--- src/rtl/dist_accumulator.sv ---
// Squared-difference accumulator: captures one beat of LANES operand pairs and
// folds (a-b)^2 of each lane into a saturating running sum, one lane per cycle.
module dist_accumulator #(
  parameter int DATA_W = 8,
  parameter int LANES  = 4,
  parameter int SUM_W  = 32
) (
  input  logic                    clk_i,
  input  logic                    rst_i,
  input  logic                    acc_en_i,
  input  logic                    acc_rst_i,
  input  logic                    acc_pre_i,
  input  logic                    data_valid_i,
  input  logic [LANES*DATA_W-1:0] a_data_i,
  input  logic [LANES*DATA_W-1:0] b_data_i,
  output logic                    data_ready_o,
  output logic                    acc_rdy_o,
  output logic [SUM_W-1:0]        acc_sum_o,
  output logic                    overflow_o
);

  localparam int LANE_W = (LANES > 1) ? $clog2(LANES) : 1;

  typedef enum logic [1:0] {IDLE, LOAD, MAC, DONE} state_t;

  state_t                  state_q;
  logic [LANE_W-1:0]       lane_q;
  logic [LANES*DATA_W-1:0] a_q, b_q;
  logic [SUM_W-1:0]        sum_q;
  logic                    ovf_q;
  logic                    rdy_q;

  logic [DATA_W-1:0]       a_lane, b_lane, abs_diff;
  logic [2*DATA_W-1:0]     abs_ext, sq;
  logic [SUM_W:0]          sum_ext;
  logic [SUM_W-1:0]        sum_d;
  logic                    carry_d;

  // |a-b|^2 equals (a-b)^2 and keeps the multiply unsigned and exact.
  assign a_lane   = a_q[lane_q*DATA_W +: DATA_W];
  assign b_lane   = b_q[lane_q*DATA_W +: DATA_W];
  assign abs_diff = (a_lane >= b_lane) ? (a_lane - b_lane) : (b_lane - a_lane);
  assign abs_ext  = {{DATA_W{1'b0}}, abs_diff};
  assign sq       = abs_ext * abs_ext;

  always_comb begin
    sum_ext = {1'b0, sum_q} + {{(SUM_W + 1 - 2*DATA_W){1'b0}}, sq};
    carry_d = sum_ext[SUM_W];
    sum_d   = carry_d ? {SUM_W{1'b1}} : sum_ext[SUM_W-1:0];
  end

  always_ff @(posedge clk_i or posedge rst_i) begin
    if (rst_i) begin
      state_q <= IDLE;
      lane_q  <= '0;
      a_q     <= '0;
      b_q     <= '0;
      sum_q   <= '0;
      ovf_q   <= 1'b0;
      rdy_q   <= 1'b0;
    end else if (acc_en_i) begin
      if (acc_rst_i) begin
        state_q <= LOAD;
        lane_q  <= '0;
        rdy_q   <= 1'b0;
        if (!acc_pre_i) begin
          sum_q <= '0;
          ovf_q <= 1'b0;
        end
      end else begin
        case (state_q)
          IDLE: ;
          LOAD: begin
            if (data_valid_i) begin
              a_q     <= a_data_i;
              b_q     <= b_data_i;
              state_q <= MAC;
            end
          end
          MAC: begin
            sum_q <= sum_d;
            if (carry_d) ovf_q <= 1'b1;
            if (lane_q == LANE_W'(LANES - 1)) begin
              lane_q  <= '0;
              state_q <= DONE;
              rdy_q   <= 1'b1;
            end else begin
              lane_q <= lane_q + LANE_W'(1);
            end
          end
          DONE: ;
          default: state_q <= IDLE;
        endcase
      end
    end
  end

  // A restart in LOAD wins over the beat, so ready drops to avoid a lost beat.
  assign data_ready_o = acc_en_i && !acc_rst_i && (state_q == LOAD);
  assign acc_rdy_o    = rdy_q;
  assign acc_sum_o    = sum_q;
  assign overflow_o   = ovf_q;

endmodule

--- config.mk ---
export PLATFORM = ihp-sg13g2
export DESIGN_NAME = dist_accumulator
export DESIGN_NICKNAME = d
export VERILOG_FILES = /design/src/rtl/dist_accumulator.sv
export SDC_FILE = /design/constraint.sdc
export NUM_CORES = 1
export LEC_CHECK = 0
export ABC_AREA = 0
export BUFFER_PORTS_ARGS = -buffer_cell sg13g2_buf_2
export CORE_ASPECT_RATIO = 0.8
export CORE_UTILIZATION = 55
export DETAILED_ROUTE_END_ITERATION = 8
export PLACE_DENSITY = 0.89
export SYNTH_ARGS = -nofsm -noshare
export SYNTH_HDL_FRONTEND = slang
export SYNTH_SLANG_ARGS = --single-unit
--- constraint.sdc ---
create_clock -name clk_i -period 3.83 [get_ports clk_i]
set_input_delay 0.766 -clock clk_i [delete_from_list [all_inputs] [get_ports clk_i]]
set_output_delay 0.766 -clock clk_i [all_outputs]
set_load 0.01 [all_outputs]
==> qor.yml, run 1 <==
status:
  outcome: "finished with violations"
  violations: "design-rule violations, max-fanout violations, negative setup slack"
global_route:
  gr-total-overflow: 0
  grt_start_max_net_pins: 17
  grt_pass1_wl_um: 96400
  antenna_found_initial: 0
  grt_pass1_vias: 12600
  track_usage_pct: 19.3
route:
  via_count: 14900
  drt-total-wl_um: 75100
  ant_nets: 0
  route.metal3.wl_um: 25500
  route.detailed.drc: 1
  wl_metal2_um: 26500
  route.metal4.wl_um: 20600
  viasPerCell: 8.53
  drtPass1Iterations: 9
  drtIter0Drc: 2989
  wire_per_inst_um: 43.0
timing:
  final_max_slew_viol_count: 0
  finalHoldViolations: 0
  finalSetupViolCount: 33
  min_period_over_period_pct: 142
  drv_fanout: 1
  finalWorstSetupSlack_ns: -1.62
  fmax_mhz: 184
  slew_headroom_pct: 82.0
  tightestPinTransition_ns: 0.450
  hold_ws_ns: 0.324
  finalCriticalPeriod_ns: 5.45
  rsz0062_at_grt: "yes"
  fin_skew_ns: 0.0690
critical_path:
  max_stage_delay_ns: 0.37
  cp_common_cell: "o21ai_1"
  cp_slowest_cell: "a221oi_1"
  path_class: "reg2reg"
  required_ns: 4.00
  cp-end-kind: "flop"
  cp-start-kind: "flop"
  critical_path_arrival_ns: 5.61
  crit_fanout: 8
cells_and_area:
  final-seq-area_um2: 5000
  utilization_pct: 76.1
  nets: 1808
  nFillCells: 932
  areaGrowthSynthToFinish_pct: 34.2
  final_area_um2: 22300
  multi_input_area_um2: 10600
  num_antenna_cells: 0
  final_layout_size_suffix_gt1_share_pct: 17.4
placement:
  io_buffers: 104
  pre_cts_ws_ns: -0.633
  dpl.hpwl_um: 37000
  dpl_cell_area_um2: 19900
  place_congestion: 0.526
yosys:
  synth_top_cell_by_area: "dfrbpq_1"
  syn_area_um2: 16600
  synth.distinct_cells: 37
  ys_seq_area_share_pct: 30.0
  yosys_warnings: 1
  synth-seq-cells: 102
  synth_top_area_share_pct: 30.0
  avgSynthCellArea_um2: 14.3
  synthCells: 1167
  ys_top_cells_by_area: "dfrbpq_1, mux2_1, o21ai_1"
  syn_nets: 1237
worst_hold_path:
  hp-class: "reg2reg"
cts:
  cts_tree: "done"
  cts_root_buf: "buf_8"
  cts_made_buffers: 17
  cts_htree_levels: 4
  clkLatencyLatePin_ns: 0.35
  path_clk_slew_ns: 0.03
  cts_buffer_depth: 2
  cts.sinks: 102
floorplan:
  io_pins: 105
  start_util_pct: 56.7
  die_x_um: 229
  placementRows: 40
  die_h_um: 191
  num_tap_cells: 0
  fp.coreArea_um2: 29300
  die-area_um2: 43700
job:
  cap_violations: 0
-- timing repair --
| item | 4_1_cts | 5_1_grt |
|---|---|---|
| hold buffers | 0 | 0 |
| endpoints found under the setup margin | 33 | 33 |
| resized for setup | 74 | 38 |
| pin swaps | 79 | 55 |
| setup buffers | 97 | 40 |
-- stage by stage --
step | std cells | setup TNS, ns
after floorplan | 1167 | -0.660
after global routing | 1746 | -46.19
after global placement | 1589 | -3.66
after CTS | 1707 | -14.18
final | 1746 | -48.73
after detailed placement | 1589 | -17.80
-- layout by cell type (no fill, tap or decap), drive strengths merged --
master / synthesis / layout
a21o: 30 / 30
a21oi: 87 / 87
a221oi: 33 / 33
a22oi: 28 / 28
and2: 21 / 21
and3: 7 / 7
and4: 15 / 15
buf: 110 / 679
dfrbpq: 102 / 102
inv: 46 / 56
mux2: 74 / 74
mux4: 16 / 16
nand2: 107 / 107
nand2b: 22 / 22
nand3: 42 / 42
nand3b: 7 / 7
nand4: 23 / 23
nor2: 77 / 77
nor2b: 14 / 14
nor3: 38 / 38
nor4: 26 / 26
o21ai: 130 / 130
or2: 19 / 19
or3: 10 / 10
or4: 10 / 10
xnor2: 54 / 54
xor2: 19 / 19
-- metal layers --
layer	share of wire (%)	GRT usage (%)	vias to the layer above
Metal5	3.3	0.0241	-
Metal1	-	-	5421
Metal2	35	45.1	6530
Metal4	27	9.22	469
Metal3	34	25.7	2466
-- area by class of cell --
| type | instances | share of cell area, % |
|---|---|---|
| Inverter | 46 | 1.13 |
| Multi-Input combinational cell | 909 | 47.3 |
| Sequential cell | 102 | 22.4 |
| Timing Repair Buffer | 662 | 25.6 |
| Clock inverter | 10 | 0.244 |
| Clock buffer | 17 | 3.36 |
-- synth_stat cells --
library cell  number
or3_1             10
nand3b_1           7
xor2_1            19
dfrbpq_1         102
a221oi_1          33
nand2b_1          22
inv_1             46
nand2_2            2
buf_16             1
and2_1            21
nor4_1            20
mux2_1            74
xnor2_1           54
nor2b_1           13
nor3_2             1
buf_1             57
nand2_1          105
nand4_1           23
or2_1             19
buf_8              9
a21o_1            30
a22oi_1           28
nor2_2             3
or4_1             10
buf_2             25
nor4_2             6
o21ai_1          130
nor2_1            74
nor2b_2            1
buf_4             18
nand3_1           42
mux4_1            16
a21oi_1           80
and4_1            15
nor3_1            37
a21oi_2            7
and3_1             7
-- worst max-delay path: cells and delay by family, from the launching register on --
family	cells	cell delay, ns
AO/OA/AOI/OAI	11	1.93
XOR/XNOR	2	0.38
buffers and inverters	10	1.12
flip-flops	1	0.24
multiplexers	1	0.31
AND/OR/NAND/NOR	7	1.20
-- cells by family after synthesis --
logic type | count (synthesis) | share of synthesized area, %
AO/OA/AOI/OAI | 308 | 19.1
XOR/XNOR | 73 | 6.37
buffers and inverters | 156 | 8.47
flip-flops | 102 | 30.0
multiplexers | 90 | 11.7
AND/OR/NAND/NOR | 438 | 24.3
-- worst paths after layout --
path	start	end	slack, ns	cells past startpoint
setup / recovery	lane_q[0]$_DFFE_PP0P_	acc_sum_o[10]$_DFFE_PP0P_	-1.62	31
hold / removal	overflow_o$_DFFE_PP0P_	overflow_o$_DFFE_PP0P_	0.32	2
setup reg to reg	lane_q[0]$_DFFE_PP0P_	acc_sum_o[10]$_DFFE_PP0P_	-1.62	31
hold reg to reg	overflow_o$_DFFE_PP0P_	overflow_o$_DFFE_PP0P_	0.32	2
max in group asynchronous	rst_i	b_q[13]$_DFFE_PP0P_	1.97	6
min in group asynchronous	rst_i	acc_rdy_o$_DFFE_PP0P_	0.76	2
-- state kept, by name (all words and copies together) (netlist names) --
name and cells:
overflow_o 1, lane_q 2, state_q 2, acc_rdy_o 1
a_q 32, acc_sum_o 32, b_q 32
Power of run 1 is not shown: default switching activity piles up to over one toggle a cycle in this logic, so the estimate is an artifact.
==> run 2, diff against run 1 <==
Settings changed: MAX_ROUTING_LAYER set to Metal4.
==> run 2 against run 1 <==
The flow still finishes with violations (design-rule violations, max-fanout violations, negative setup slack). First-iteration DRC count increased by 16%. Wire length increased by 4.0%. Clock-buffer cell count unchanged. Sequential share of layout area increased by 0.12 points. Worst setup slack got worse by 0.46 ns.
==> qor.yml, run 2 (synthesis gave the netlist of run 1 again) <==
global_route:
  gr-total-overflow: 0
  grt_pass1_vias: 12700
  grt_start_max_net_pins: 17
  grt_pass1_wl_um: 98600
  antenna_found_initial: 0
  track_usage_pct: 27.3
timing:
  finalWorstSetupSlack_ns: -2.08
  drv_fanout: 1
  finalSetupViolCount: 33
  fin_skew_ns: 0.0640
  min_period_over_period_pct: 154
  hold_ws_ns: 0.317
  fmax_mhz: 169
  tightestPinTransition_ns: 0.521
  final_max_slew_viol_count: 0
  finalCriticalPeriod_ns: 5.91
  slew_headroom_pct: 79.2
  finalHoldViolations: 0
  rsz0062_at_grt: "yes"
cts:
  clkLatencyLatePin_ns: 0.36
  cts_buffer_depth: 2
  cts_htree_levels: 4
  cts_root_buf: "buf_8"
  cts_made_buffers: 17
  cts-hold-fix-buffers: 0
  cts.sinks: 102
  cts_tree: "done"
  path_clk_slew_ns: 0.03
job:
  cap_violations: 0
placement:
  dpl_cell_area_um2: 19900
  place_inst: 1589
  dpl.hpwl_um: 37000
  io_buffers: 104
  place_congestion: 0.653
critical_path:
  reg2regPathDepth: 28
  cp_slowest_cell: "a221oi_1"
  r2r_slack_ns: -2.08
  r2r_start: "lane_q[0]$_DFFE_PP0P_"
  timing.rr.end: "acc_sum_o[15]$_DFFE_PP0P_"
  cp-end-kind: "flop"
  required_ns: 3.99
  critical_path_arrival_ns: 6.07
  startpoint: "lane_q[0]$_DFFE_PP0P_"
  max_stage_delay_ns: 0.44
  cp-start-kind: "flop"
  path_class: "reg2reg"
  crit_fanout: 7
route:
  drtIter0Drc: 3469
  route.detailed.drc: 131
  drt-total-wl_um: 78100
  wire_per_inst_um: 44.8
  viasPerCell: 8.53
  ant_nets: 0
  via_count: 14900
  drtPass1Iterations: 9
cells_and_area:
  final_layout_size_suffix_gt1_share_pct: 16.9
  layout_commonest_cell: "buf_1"
  layout_common_cells: "buf_1, buf_2, o21ai_1"
  final_cells: 1742
  areaGrowthSynthToFinish_pct: 33.5
  num_antenna_cells: 0
  utilization_pct: 75.7
  nets: 1804
  final_area_um2: 22200
floorplan:
  io_pins: 105
  die_x_um: 229
  die_h_um: 191
  fp.coreArea_um2: 29300
  start_util_pct: 56.7
  placementRows: 40
  die-area_um2: 43700
  num_tap_cells: 0
worst_hold_path:
  whs_endpoint: "acc_rdy_o$_DFFE_PP0P_"
  worstHoldStart: "acc_rdy_o$_DFFE_PP0P_"
  hold_depth: 2
  hp-class: "reg2reg"
status:
  outcome: "finished with violations"
  violations: "design-rule violations, max-fanout violations, negative setup slack"
-- run 2: cell count changes in the layout (fill, tap and decap cells not counted), sizes merged --
cell  previous run  this run
buf            679       675
-- run 2: through the flow --
stage	setup slack, ns	setup TNS [ns]
floorplan	-0.0524	-0.660
global placement	-0.159	-3.66
detailed placement	-0.633	-17.80
CTS	-0.492	-14.18
global route	-1.94	-58.43
finish	-2.08	-61.32
-- run 2: how the worst max path moves through the flow --
stage                                      to  slack [ns]  depth (start not counted)
global route        acc_sum_o[15]$_DFFE_PP0P_       -1.94                         30
CTS                  acc_sum_o[8]$_DFFE_PP0P_       -0.49                         29
floorplan           acc_sum_o[29]$_DFFE_PP0P_       -0.05                         29
detailed placement   acc_sum_o[4]$_DFFE_PP0P_       -0.63                         28
global placement    acc_sum_o[15]$_DFFE_PP0P_       -0.16                         28
finish              acc_sum_o[15]$_DFFE_PP0P_       -2.08                         28
-- run 2: critical path, delay by kind of cell (launching register included) --
kind	cells	cell delay (ns)
and+or+nand+nor	9	1.89
AOI/OAI and AO/OA	6	1.39
buffers and inverters	8	1.13
xor gates and xnor gates	4	0.69
muxes	1	0.31
DFF	1	0.25
-- run 2: cell type report --
cell class                      instances  area [um2]
Clock buffer                           17         749
Fill cell                             936        7110
Sequential cell                       102        5000
Multi-Input combinational cell        909       10500
Inverter                               46         250
Timing Repair Buffer                  658        5640
Clock inverter                         10        54.4
-- run 2: layer usage --
metal / global-route usage [%] / routed length [um] / vias up
Metal4: 8.46 / 20400 / 0
Metal2: 46.2 / 27000 / 6582
Metal1: - / - / 5428
Metal5: - / 0 / -
Metal3: 27.3 / 30700 / 2854
-- run 2: repair_timing --
| item | in CTS | in global routing |
|---|---|---|
| resized for setup | 74 | 28 |
| setup endpoints to repair | 33 | 33 |
| pin swaps | 79 | 58 |
| setup buffers | 97 | 40 |
| cloned | 0 | 0 |
Power of run 2 is left out for the same reason.
==> run 3, diff against run 2 <==
Settings changed: CORE_UTILIZATION 55 to 60, PLACE_DENSITY 0.89 to 0.92.
Clock period 3.83 ns to 7 ns, I/O delays scaled along.
==> run 3 against run 2 <==
The run ends with max-fanout violations unresolved. Sequential share of layout area grew 5.4 points. Final area is 19% lower. Hold slack lost 0.033 ns. First-iteration DRC count decreased by 74%. Highest routed layer unchanged. Non-clock buffer count fell by 458. Clock skew fell by 0.058 ns. Worst setup slack better by 3.2 ns. Cell count is 26% lower. Clock-buffer cell count unchanged. Via count down 36%. Wire length decreased by 51%.
==> qor.yml, run 3 (synthesis gave the netlist of run 1 again) <==
global_route:
  grt_pass1_wl_um: 59600
  antenna_found_initial: 0
  grt_pass1_vias: 9095
  grt_start_max_net_pins: 17
  gr-total-overflow: 0
  track_usage_pct: 16.9
route:
  route.detailed.drc: 0
  wire_per_inst_um: 29.8
  ant_nets: 0
  drtPass1Iterations: 5
  via_count: 9543
  viasPerCell: 7.43
  drt-total-wl_um: 38200
  drtIter0Drc: 910
cts:
  cts_buffer_depth: 2
  cts_root_buf: "buf_8"
  cts_htree_levels: 4
  cts-hold-fix-buffers: 0
  postCtsSetupRepairBufs: 0
  cts_tree: "done"
  clkLatencyLatePin_ns: 0.30
  cts.sinks: 102
  cts_made_buffers: 17
  path_clk_slew_ns: 0.03
  post_cts_resized: 0
timing:
  min_period_over_period_pct: 84.0
  final.setup.tns_ns: 0
  finalCriticalPeriod_ns: 5.88
  tightestPinTransition_ns: 0.628
  slew_headroom_pct: 75.0
  finalHoldViolations: 0
  fin_skew_ns: 0.00554
  drv_fanout: 1
  rsz0062_at_grt: "no"
  finalSetupViolCount: 0
  fmax_mhz: 170
  final_max_slew_viol_count: 0
floorplan:
  start_util_pct: 60.8
  fp.coreArea_um2: 27400
  die_h_um: 184
  die-area_um2: 40700
  io_pins: 105
  placementRows: 39
  die_x_um: 221
  num_tap_cells: 0
worst_hold_path:
  worstHoldStart: "overflow_o$_DFFE_PP0P_"
  whs_endpoint: "overflow_o$_DFFE_PP0P_"
  hp-class: "reg2reg"
  hold_depth: 2
critical_path:
  reg2regPathDepth: 27
  cp-start-kind: "flop"
  cp-end-kind: "flop"
  crit_fanout: 8
  r2r_slack_ns: 1.12
  cp_slowest_cell: "nand4_1"
  r2r_start: "lane_q[0]$_DFFE_PP0P_"
  required_ns: 7.17
  path_class: "reg2reg"
  max_stage_delay_ns: 0.39
  critical_path_arrival_ns: 6.05
  timing.rr.end: "acc_sum_o[14]$_DFFE_PP0P_"
  cp_common_cell: "buf_1"
cells_and_area:
  final-seq-area_um2: 5000
  layout_common_cells: "o21ai_1, nand2_1, buf_2"
  final_layout_size_suffix_gt1_share_pct: 11.0
  num_antenna_cells: 0
  nFillCells: 1266
  areaGrowthSynthToFinish_pct: 7.72
  multi_input_area_um2: 10200
  final_area_um2: 17900
  utilization_pct: 65.4
  layout_commonest_cell: "o21ai_1"
  final_cells: 1284
  nets: 1346
placement:
  place_congestion: 0.659
  dpl_cell_area_um2: 17100
  io_buffers: 104
  place_inst: 1257
  dpl.hpwl_um: 28800
status:
  outcome: "finished with violations"
  violations: "max-fanout violations"
job:
  cap_violations: 0
[run 3: per-stage QoR]
step	worst slack, ns	hold WS [ns]
2_1_floorplan	2.99	0.287
3_3_place_gp	1.70	0.278
3_5_place_dp	1.42	0.282
4_1_cts	1.23	0.285
5_1_grt	0.699	0.307
6_report	1.12	0.284
[run 3: worst max path at each step]
stage	startpoint	endpoint	slack, ns	cells after the start
floorplan	lane_q[0]$_DFFE_PP0P_	acc_sum_o[29]$_DFFE_PP0P_	2.99	30
detailed placement	lane_q[0]$_DFFE_PP0P_	acc_sum_o[14]$_DFFE_PP0P_	1.42	27
CTS	lane_q[0]$_DFFE_PP0P_	acc_sum_o[14]$_DFFE_PP0P_	1.23	27
finish	lane_q[0]$_DFFE_PP0P_	acc_sum_o[14]$_DFFE_PP0P_	1.12	27
global placement	lane_q[0]$_DFFE_PP0P_	acc_sum_o[29]$_DFFE_PP0P_	1.70	24
global route	lane_q[0]$_DFFE_PP0P_	acc_sum_o[14]$_DFFE_PP0P_	0.70	27
[run 3: area by class of cell]
type / count / share of cell area [%]
clock inverter: 10 / 0.304
multi-input combinational: 909 / 57.1
sequential: 102 / 27.9
inverter: 46 / 1.40
timing repair buffer: 200 / 9.15
clock buffer: 17 / 4.18
[run 3: per-layer routing]
| metal | part of all wire (%) | global-route usage [%] | vias to the layer above | wire [um] |
|---|---|---|---|---|
| Metal4 | 8.8 | 0.574 | 0 | 3350 |
| Metal1 | - | - | 4485 | - |
| Metal2 | 48 | 31.0 | 4400 | 18300 |
| Metal3 | 43 | 18.8 | 658 | 16600 |
| Metal5 | 0 | - | - | 0 |
[run 3: critical path, delay by kind of cell (launching register included)]
| family | cells | cell delay, ns |
|---|---|---|
| xor+xnor | 2 | 0.46 |
| buf+inv | 6 | 1.43 |
| mux | 1 | 0.36 |
| flops | 1 | 0.28 |
| simple gates | 9 | 1.79 |
| compound gates | 9 | 1.41 |
Power of run 3 is left out for the same reason.
